File: config.mk
export PLATFORM = asap7
export DESIGN_NAME = lockstep_ctrl_unit
export DESIGN_NICKNAME = d
export VERILOG_FILES = /design/src/rtl/lockstep_ctrl_unit.sv
export SDC_FILE = /design/constraint.sdc
export NUM_CORES = 1
export LEC_CHECK = 0
export CELL_PAD_IN_SITES_DETAIL_PLACEMENT = 1
export CELL_PAD_IN_SITES_GLOBAL_PLACEMENT = 2
export CORE_MARGIN = 1
export CORE_UTILIZATION = 38
export CORNER = TC
export DETAILED_ROUTE_END_ITERATION = 6
export DONT_BUFFER_PORTS = 1
export GPL_TIMING_DRIVEN = 0
export PLACE_DENSITY = 0.85
export SYNTH_ARGS = -nofsm -noshare
export SYNTH_HDL_FRONTEND = slang
export SYNTH_SLANG_ARGS = --single-unit
File: constraint.sdc
# times in ps, capacitances in fF
create_clock -name clk_i -period 410 [get_ports clk_i]
set_clock_uncertainty 20 [all_clocks]
set_input_delay 41 -clock clk_i [delete_from_list [all_inputs] [get_ports clk_i]]
set_output_delay 41 -clock clk_i [all_outputs]
set_load 2 [all_outputs]
File: src/rtl/lockstep_ctrl_unit.sv
// Lockstep control/status register bank: per-channel enable, sticky mismatch flags, saturating counters, level irq.
// Optional LOCKSTEP_ERR_RESP_EN: flag unmapped / out-of-window accesses with r_opc_o=1.
module lockstep_ctrl_unit #(
    parameter int unsigned ID_WIDTH  = 5,
    parameter int unsigned NUM_CH    = 4,
    parameter int unsigned CNT_WIDTH = 16,
    parameter logic [31:0] BASE_ADDR = 32'h1020_2800
) (
    input  logic                clk_i,
    input  logic                rst_ni,
    input  logic                req_i,
    input  logic [31:0]         addr_i,
    input  logic                wen_i,
    input  logic [31:0]         wdata_i,
    input  logic [3:0]          be_i,
    input  logic [ID_WIDTH-1:0] id_i,
    output logic                gnt_o,
    output logic                r_valid_o,
    output logic                r_opc_o,
    output logic [ID_WIDTH-1:0] r_id_o,
    output logic [31:0]         r_rdata_o,
    input  logic [NUM_CH-1:0]   mismatch_i,
    output logic [NUM_CH-1:0]   lockstep_en_o,
    output logic                irq_o
);
    localparam logic [5:0]           STATUS_WORD = 6'd16;
    localparam int unsigned          CNT_WORD    = 32;
    localparam logic [CNT_WIDTH-1:0] CNT_MAX     = '1;

    typedef enum logic {IDLE, RESP} state_e;
    state_e state, state_next;

    logic [NUM_CH-1:0]    ctrl_en, ctrl_irq_en, status, status_next;
    logic [CNT_WIDTH-1:0] cnt      [NUM_CH];
    logic [CNT_WIDTH-1:0] cnt_next [NUM_CH];
    logic [NUM_CH-1:0]    ctrl_sel, cnt_sel;
    logic [5:0]           woff;
    logic                 hit, status_sel, mapped, wr;
    logic [31:0]          rdata_c;
    logic                 unused_ok;

    assign gnt_o         = 1'b1;
    assign lockstep_en_o = ctrl_en;
    assign wr            = req_i && !wen_i;
    assign unused_ok     = ^{addr_i[1:0], wdata_i, mapped};

    // Address decode and pre-update read mux
    always_comb begin
        woff       = addr_i[7:2];
        hit        = (addr_i[31:8] == BASE_ADDR[31:8]);
        status_sel = hit && (woff == STATUS_WORD);
        ctrl_sel   = '0;
        cnt_sel    = '0;
        rdata_c    = '0;
        if (status_sel) rdata_c = 32'(status);
        for (int c = 0; c < int'(NUM_CH); c++) begin
            ctrl_sel[c] = hit && (woff == 6'(c));
            cnt_sel[c]  = hit && (woff == 6'(int'(CNT_WORD) + c));
            if (ctrl_sel[c]) rdata_c = {30'd0, ctrl_irq_en[c], ctrl_en[c]};
            if (cnt_sel[c])  rdata_c = 32'(cnt[c]);
        end
        mapped = status_sel || (|ctrl_sel) || (|cnt_sel);
    end

    // Sticky flags and counters: mismatch is applied after software clear, so set/increment wins
    always_comb begin
        status_next = status;
        for (int c = 0; c < int'(NUM_CH); c++) begin
            cnt_next[c] = cnt[c];
            if (wr && status_sel && be_i[c/8] && wdata_i[c]) status_next[c] = 1'b0;
            if (wr && cnt_sel[c] && (be_i != 4'd0))          cnt_next[c]    = '0;
            if (mismatch_i[c] && ctrl_en[c]) begin
                status_next[c] = 1'b1;
                if (cnt_next[c] != CNT_MAX) cnt_next[c] = cnt_next[c] + CNT_WIDTH'(1);
            end
        end
    end

    always_ff @(posedge clk_i or negedge rst_ni) begin
        if (!rst_ni) begin
            ctrl_en     <= '0;
            ctrl_irq_en <= '0;
            status      <= '0;
            irq_o       <= 1'b0;
            for (int c = 0; c < int'(NUM_CH); c++) cnt[c] <= '0;
        end else begin
            for (int c = 0; c < int'(NUM_CH); c++) begin
                if (wr && ctrl_sel[c] && be_i[0]) begin
                    ctrl_en[c]     <= wdata_i[0];
                    ctrl_irq_en[c] <= wdata_i[1];
                end
                cnt[c] <= cnt_next[c];
            end
            status <= status_next;
            irq_o  <= |(status & ctrl_irq_en);
        end
    end

    // Response FSM
    always_ff @(posedge clk_i or negedge rst_ni) begin
        if (!rst_ni) state <= IDLE;
        else         state <= state_next;
    end

    always_comb begin
        state_next = state;
        case (state)
            IDLE:    if (req_i) state_next = RESP;
            RESP:    if (!req_i) state_next = IDLE;
            default: state_next = IDLE;
        endcase
    end

    always_comb begin
        r_valid_o = 1'b0;
        if (state == RESP) r_valid_o = 1'b1;
    end

    always_ff @(posedge clk_i or negedge rst_ni) begin
        if (!rst_ni) begin
            r_id_o    <= '0;
            r_rdata_o <= '0;
        end else begin
            r_id_o    <= req_i ? id_i : '0;
            r_rdata_o <= (req_i && wen_i) ? rdata_c : '0;
        end
    end

`ifdef LOCKSTEP_ERR_RESP_EN
    logic opc_q;
    always_ff @(posedge clk_i or negedge rst_ni) begin
        if (!rst_ni) opc_q <= 1'b0;
        else         opc_q <= req_i && !mapped;
    end
    assign r_opc_o = opc_q;
`else
    assign r_opc_o = 1'b0;
`endif

endmodule

# ---- After elaboration in Yosys (flattened, before gate mapping)
# Index checks and enable logic that the tools add are counted.
# Widths: inputs -> output; s select.
dict set report word_totals {
  memories 0
  out_inout_bits 45
  romBits 0
  ramBits 0
  register_bits 115
  latchBits 0
}
dict set report classes {
  muxes 33
  n_reduce_logical 45
  shifts 0
  n_addsub 4
  eq_ne 13
  magnitude_cmp 0
  n_bitwise 1
  mul 0
  n_div 0
}
# operator count
set ops {}
lappend ops {{$mux 16} 15}
lappend ops {{$mux 32} 5}
lappend ops {{$add 16x1->16 const B} 4}
lappend ops {{$ne 16x16->1 const B} 4}
lappend ops {{$logic_and 1x1->1} 37}
lappend ops {{$eq 24x21->1 const B} 1}
lappend ops {{$eq 6x6->1 const B} 4}
lappend ops {{$eq 6x2->1 const B} 2}
lappend ops {{$mux 1} 10}
lappend ops {{$mux 4} 2}
lappend ops {{$reduce_bool 2->1} 4}
lappend ops {{$eq 6x1->1 const B} 1}
lappend ops {{$eq 6x5->1 const B} 1}
lappend ops {{$logic_not 6->1} 1}
lappend ops {{$mux 5} 1}
lappend ops {{$and 4x4->4} 1}
lappend ops {{$reduce_bool 4->1} 1}
lappend ops {{$reduce_or 4->1} 1}
lappend ops {{$logic_not 1->1} 1}

# ---- Logic depth before layout (Yosys ltp)
# Gate-level depths: netlist of the first run.
dict set report logic_depth {
  ltp_word 12
  depth_mapped 11
  depth_no_buf 8
}

# ---- Worst setup path after synthesis of the first run
# OpenSTA, ideal clock, no wires.
dict set report synth_timing {
  kind {flip-flop to flip-flop}
  start {reg ctrl_en[3], in the netlist lockstep_en_o[3]}
  end {reg cnt[15] in the netlist's numbering}
  required_ps 361.4
  n_path_buf 0
  t_arrival_ps 357.1
  slack_ps 4.2
  stages_incl_launch_ff 9
  cell_sequence {DFFASRHQNx1 INVx2 NAND2x1 OR4x1 OR2x2 OR3x1 OR5x1 OR5x1 OAI21x1}
}
# element line
set synth_rtl {}
lappend synth_rtl {{start, declared} 33} ;# logic [NUM_CH-1:0] ctrl_en, ctrl_irq_en, status, status_next;
lappend synth_rtl {{start signal, assigned by index} 89} ;# ctrl_en[c] <= wdata_i[0];
lappend synth_rtl {{end signal, assigned by index} 92} ;# cnt[c] <= cnt_next[c];
lappend synth_rtl {{end, declared} 34} ;# logic [CNT_WIDTH-1:0] cnt [NUM_CH];

==> results.yml, run 1 <==
logic_synthesis:
  netlist_top_cells_area: "DFFASRHQNx1 44%, OR3x1 5.8%, OAI22x1 5.1%"
  synth_area_um2: 85.8
  synth-async-reset-ratio_pct: 100
  yosys-top-cells-count: "99 x DFFASRHQNx1, 60 x INVx1, 57 x OR3x1"
  synth_top_cell_by_area: "DFFASRHQNx1"
  synthCells: 594
  yosysWarnings: 1
  synth_cell_types: 39
  yosys.area.top_type_share_pct: 43.7
  syn_avg_cell_area_um2: 0.144
  synth-seq-cells: 99
  synth-main-ff-cell: "DFFASRHQNx1"
  seq_area_frac_synth_pct: 43.7
  synth.most_common_cell: "DFFASRHQNx1"
setup_path:
  crit_start: "lockstep_en_o[2]"
  critPathLaunchType: "flop"
  cp_num_cells: 8
  critPathCapture: "cnt[27]"
  crit_slowest_cell: "DFFASRHQNx1"
  cpLargestDelayFamily: "simple AND/OR/NAND/NOR gates"
  crit_path_cell_trace: "INVx2 -> NAND2x1 -> OR3x1 -> OR2x2 -> OR5x1 -> OR5x1 -> XOR2x2 -> AO21x1"
  crit_top_cell: "OR5x1"
  reg2reg_from: "lockstep_en_o[2]"
  arrival_ps: 430
  r2r-end: "cnt[27]"
  setup.worst_path.class: "reg2reg"
  cp_num_buf_inv: 1
  worstSetupEndpointType: "flop"
  critPathRequiredTime_ps: 439
  critPathMaxFanout: 5
  rrSetupSlack_ps: 9
  reg2reg_depth: 8
  slowest_delay_ps: 73
sta:
  hold_viol: 0
  drv_slew: 0
  tightest_slew_ps: 177
  finalSetupViolCount: 0
  period_share_pct: 97.7
  fmax_mhz: 2500
  rsz0062_at_grt: "false"
  hold_ws_ps: 2.90
  period_needed_ps: 401
  max_slew_margin_pct: 44.6
grt:
  grt_pass1_vias: 6114
  overflow: 0
  grt_usage_pct: 8.77
  grt_max_degree: 100
  grt_pass1_wl_um: 3220
route:
  dr.pass1.iters: 3
  route.m4.wl_um: 150
  route.detailed.drc: 0
  avgRoutedWirePerCell_um: 2.27
  drt_wl_total_um: 2040
  dr_total_vias: 6359
  wl_m3_um: 1040
  vias_per_cell: 7.07
  drtAntennaViolNets: 0
  drtIter0Drc: 118
  wl_m2_um: 778
floorplanning:
  start_util_pct: 38.6
  dieArea_um2: 290
  dieHeight_um: 17.0
  die_w_um: 17.0
  core-area_um2: 222
  rows: 55
  io_pins: 126
cells_and_area:
  final_layout_size_suffix_gt1_share_pct: 31.4
  n_antenna_cell: 0
  syn_to_final_growth_pct: 17.4
  nFillCells: 1432
  fin_util_pct: 45.4
  instances_no_fill: 899
  finalInstanceArea_um2: 101
  num-nets-final: 866
placed_design:
  port_buffers: 0
  place.gp.congestion: 0.547
  placed_cell_area_um2: 94.1
  dpl.hpwl_um: 1500
  place_inst: 819
pwr:
  p_leak_nw: 76.7
  peakVddDrop_uv: 2930
  powerDensity_nw_per_um2: 10200
  power_mw: 1.02
cts:
  clock_latency_ps: 68
  clkSinkCount: 99
  clockBufferDepth: 2
  cts_tree: "done"
  cts.reportedPaths.clkPinSlew_ps: 30
  cts_root_buffer: "BUFx4"
  htreeDepth: 3
  cts_inserted_buffers: 9
status:
  status: "completed"
hold_path:
  hp-class: "in2reg"
  whs_path_depth: 4
job:
  drv_cap: 0
## where the power goes
part | internal (mW) | switching, mW
clock network | 0.0565 | 0.0947
registers | 0.373 | 0.122
logic | 0.217 | 0.161
total | 0.646 | 0.378
## cell usage in the layout (no fill, tap or decap), drive strengths merged, types with 28 or more instances in the layout
cell type,n
AO21,37
BUF,120
DFFASRHQN,99
INV,65
NAND2,31
OA21,28
OAI22,30
OR3,58
OR4,40
TIEHI,100
## area by class of cell
| class | instances | area, µm² | share of cell area [%] |
|---|---|---|---|
| Inverter | 61 | 2.70 | 2.68 |
| Multi-Input combinational cell | 388 | 41.9 | 41.6 |
| Timing Repair Buffer | 65 | 5.03 | 4.99 |
| Tap cell | 110 | 3.21 | 3.18 |
| Clock inverter | 4 | 0.306 | 0.304 |
| Clock buffer | 11 | 1.20 | 1.19 |
| Tie cell | 117 | 5.12 | 5.08 |
| Sequential cell | 99 | 37.5 | 37.2 |
| Buffer | 44 | 3.79 | 3.76 |
## worst register-to-register path, delay by kind of cell, from the launching register on
kind | cells | stage delay (ps)
simple gates | 5 | 213
buf+inv | 1 | 23
flops | 1 | 73
xor+xnor | 1 | 35
compound gates | 1 | 18
## layer usage
metal  share of wire, %  GRT usage (%)
M6                    0              0
M3                   51           18.3
M2                   38           19.7
M5                  3.5           2.58
M7                    0              0
M4                  7.3           2.22
## per-stage QoR
stage                     setup TNS [ps]  setup WS, ps
after floorplan                        0          4.25
after global placement              -240         -24.4
after detailed placement            -273         -27.0
after CTS                              0          2.44
after global routing                   0         0.360
final                                  0          9.40
## what timing repair did
item | CTS | global route
hold buffers | 58 | 1
pin swaps | 2 | 5
setup buffers | 6 | 0
endpoints found under the setup margin | 16 | 3
hold endpoints to repair | 130 | 3
## flip-flops by register name, indices dropped and copies added (netlist names)
register       flops
lockstep_en_o      4
cnt               64
r_id_o             5
status             4
ctrl_irq_en        4
state              1
irq_o              1
r_rdata_o         16
## logic make-up after synthesis
group                  Yosys count  synth area share [%]
AO/OA/AOI/OAI                  133                  17.7
flip-flops                      99                  43.7
XOR/XNOR                        36                  6.73
AND/OR/NAND/NOR                219                  24.2
other                            2                 0.102
buffers and inverters          105                  7.53
## worst min-delay path by stage
stage,startpoint,endpoint,slack [ps]
2_1_floorplan,rst_ni,cnt[0],-0.2
3_5_place_dp,rst_ni,cnt[22],3
4_1_cts,addr_i[7],lockstep_en_o[1],0.07
3_3_place_gp,rst_ni,cnt[20],3
6_report,addr_i[7],lockstep_en_o[1],3
5_1_grt,addr_i[7],lockstep_en_o[1],0.5
No activity file was read; power rests on OpenSTA's default activity.
==> run 2, diff against run 1 <==
Settings changed: CORE_ASPECT_RATIO set to 1.75.
==> results.yml, run 2 (synthesis results as in run 1) <==
floorplanning:
  rows: 73
  die_w_um: 13.4
  core-area_um2: 222
  dieArea_um2: 292
  start_util_pct: 38.6
  dieHeight_um: 21.9
  io_pins: 126
grt:
  overflow: 0
  grt_max_degree: 100
  grt_pass1_vias: 6376
  grt_pass1_wl_um: 3290
  grt_usage_pct: 8.94
cells_and_area:
  instances_no_fill: 940
  num-nets-final: 870
  n_antenna_cell: 0
  largest_reg_flops: 64
  final_common_cell: "TIEHIx1"
  final_layout_size_suffix_gt1_share_pct: 32.0
  largest-register: "cnt"
  finalInstanceArea_um2: 102
  syn_to_final_growth_pct: 19.1
  final_cell_mix: "100 x TIEHIx1, 99 x DFFASRHQNx1, 94 x BUFx2"
  top_regs: "cnt (64), r_rdata_o (16), r_id_o (5)"
route:
  drtIter0Drc: 90
  vias_per_cell: 6.69
  drtAntennaViolNets: 0
  route.detailed.drc: 0
  avgRoutedWirePerCell_um: 2.24
  drt_wl_total_um: 2110
  dr_total_vias: 6287
  dr.pass1.iters: 3
sta:
  period_share_pct: 98.7
  hold_viol: 0
  tightest_slew_ps: 253
  drv_slew: 0
  period_needed_ps: 405
  rsz0062_at_grt: "false"
  max_slew_margin_pct: 20.9
  finalSetupViolCount: 0
  fmax_mhz: 2470
pwr:
  peakVddDrop_uv: 3360
  p_leak_nw: 77.2
  powerDensity_nw_per_um2: 10100
cts:
  clockBufferDepth: 2
  clkSinkCount: 99
  cts_inserted_buffers: 9
  cts.reportedPaths.clkPinSlew_ps: 30
  cts_tree: "done"
  cts_root_buffer: "BUFx4"
  htreeDepth: 3
  clock_latency_ps: 69
placed_design:
  place_inst: 855
  placed_cell_area_um2: 95.1
  place.gp.congestion: 0.571
  port_buffers: 0
  dpl.hpwl_um: 1620
setup_path:
  reg2reg_depth: 7
  critPathMaxFanout: 7
  arrival_ps: 435
  worstSetupEndpointType: "flop"
  setup.worst_path.class: "reg2reg"
  critPathRequiredTime_ps: 441
  critPathLaunchType: "flop"
  reg2reg_from: "cnt[49]"
  r2r-end: "cnt[62]"
  rrSetupSlack_ps: 5
status:
  status: "completed"
job:
  drv_cap: 0
hold_path:
  hp-class: "in2async"
==> run 2: cell count changes in the layout (fill, tap and decap cells not counted) <==
cell and delta:
BUFx10 -1, BUFx8 +1, AND3x2 +1, BUFx2 +4, AND3x1 -1, BUFx3 +1
==> run 2: timing repair <==
item	in CTS	in global routing
hold buffers	60	2
setup buffers	6	1
pin swaps	2	1
endpoints found under the hold margin	132	3
setup endpoints to repair	15	16
==> run 2: where the power goes <==
group	switching, mW	internal [mW]
clock	0.0970	0.0568
combinational	0.164	0.217
sequential	0.121	0.373
total	0.381	0.646
==> run 2: per-layer routing <==
| layer | routed length [µm] | global-route usage [%] | up-vias |
|---|---|---|---|
| M1 | - | - | 2342 |
| M2 | 653 | 15.4 | 3601 |
| M3 | 1260 | 22.2 | 295 |
| M4 | 137 | 2.71 | 49 |
| M5 | 56 | 2.39 | 0 |
| M6 | 0 | 0 | 0 |
| M7 | 0 | 0 | - |
==> run 2: worst max-delay path, cell delays in order, from the launching register on <==
cell and delay, ps:
DFFASRHQNx1 66, OR4x1 47, OR4x1 53, OR3x2 52, OR4x2 63, OR3x1 42
NAND2x1 14, AND3x2 29
==> run 2: area by class of cell <==
type | instances | area [µm²]
tie | 117 | 5.12
inverter | 61 | 2.70
clock inverter | 4 | 0.306
buffer | 44 | 3.79
multi-input combinational | 388 | 41.9
tap | 146 | 4.26
fill | 1485 | 120
clock buffer | 12 | 1.24
timing repair buffer | 69 | 5.34
sequential | 99 | 37.5
==> run 2: worst max-delay path by stage <==
stage,start,end,slack (ps),cells past startpoint
global route,cnt[49],cnt[62],1,7
floorplan,lockstep_en_o[3],cnt[15],4,8
global placement,lockstep_en_o[0],cnt[59],-27,7
CTS,lockstep_en_o[2],cnt[27],3,8
detailed placement,lockstep_en_o[0],cnt[59],-31,7
finish,cnt[49],cnt[62],5,7
==> run 2: stage by stage <==
stage	TNS (ps)	utilization [%]	worst slack [ps]	power, mW	hold slack [ps]
final	0	45.9	5.45	1.03	2.11
after CTS	0	45.8	2.53	1.03	0.189
after detailed placement	-325	42.8	-31.4	0.856	1.37
after global routing	0	45.9	1.15	1.06	0.756
after floorplan	0	-	4.25	0.805	-0.163
after global placement	-266	42.8	-26.9	0.846	1.82
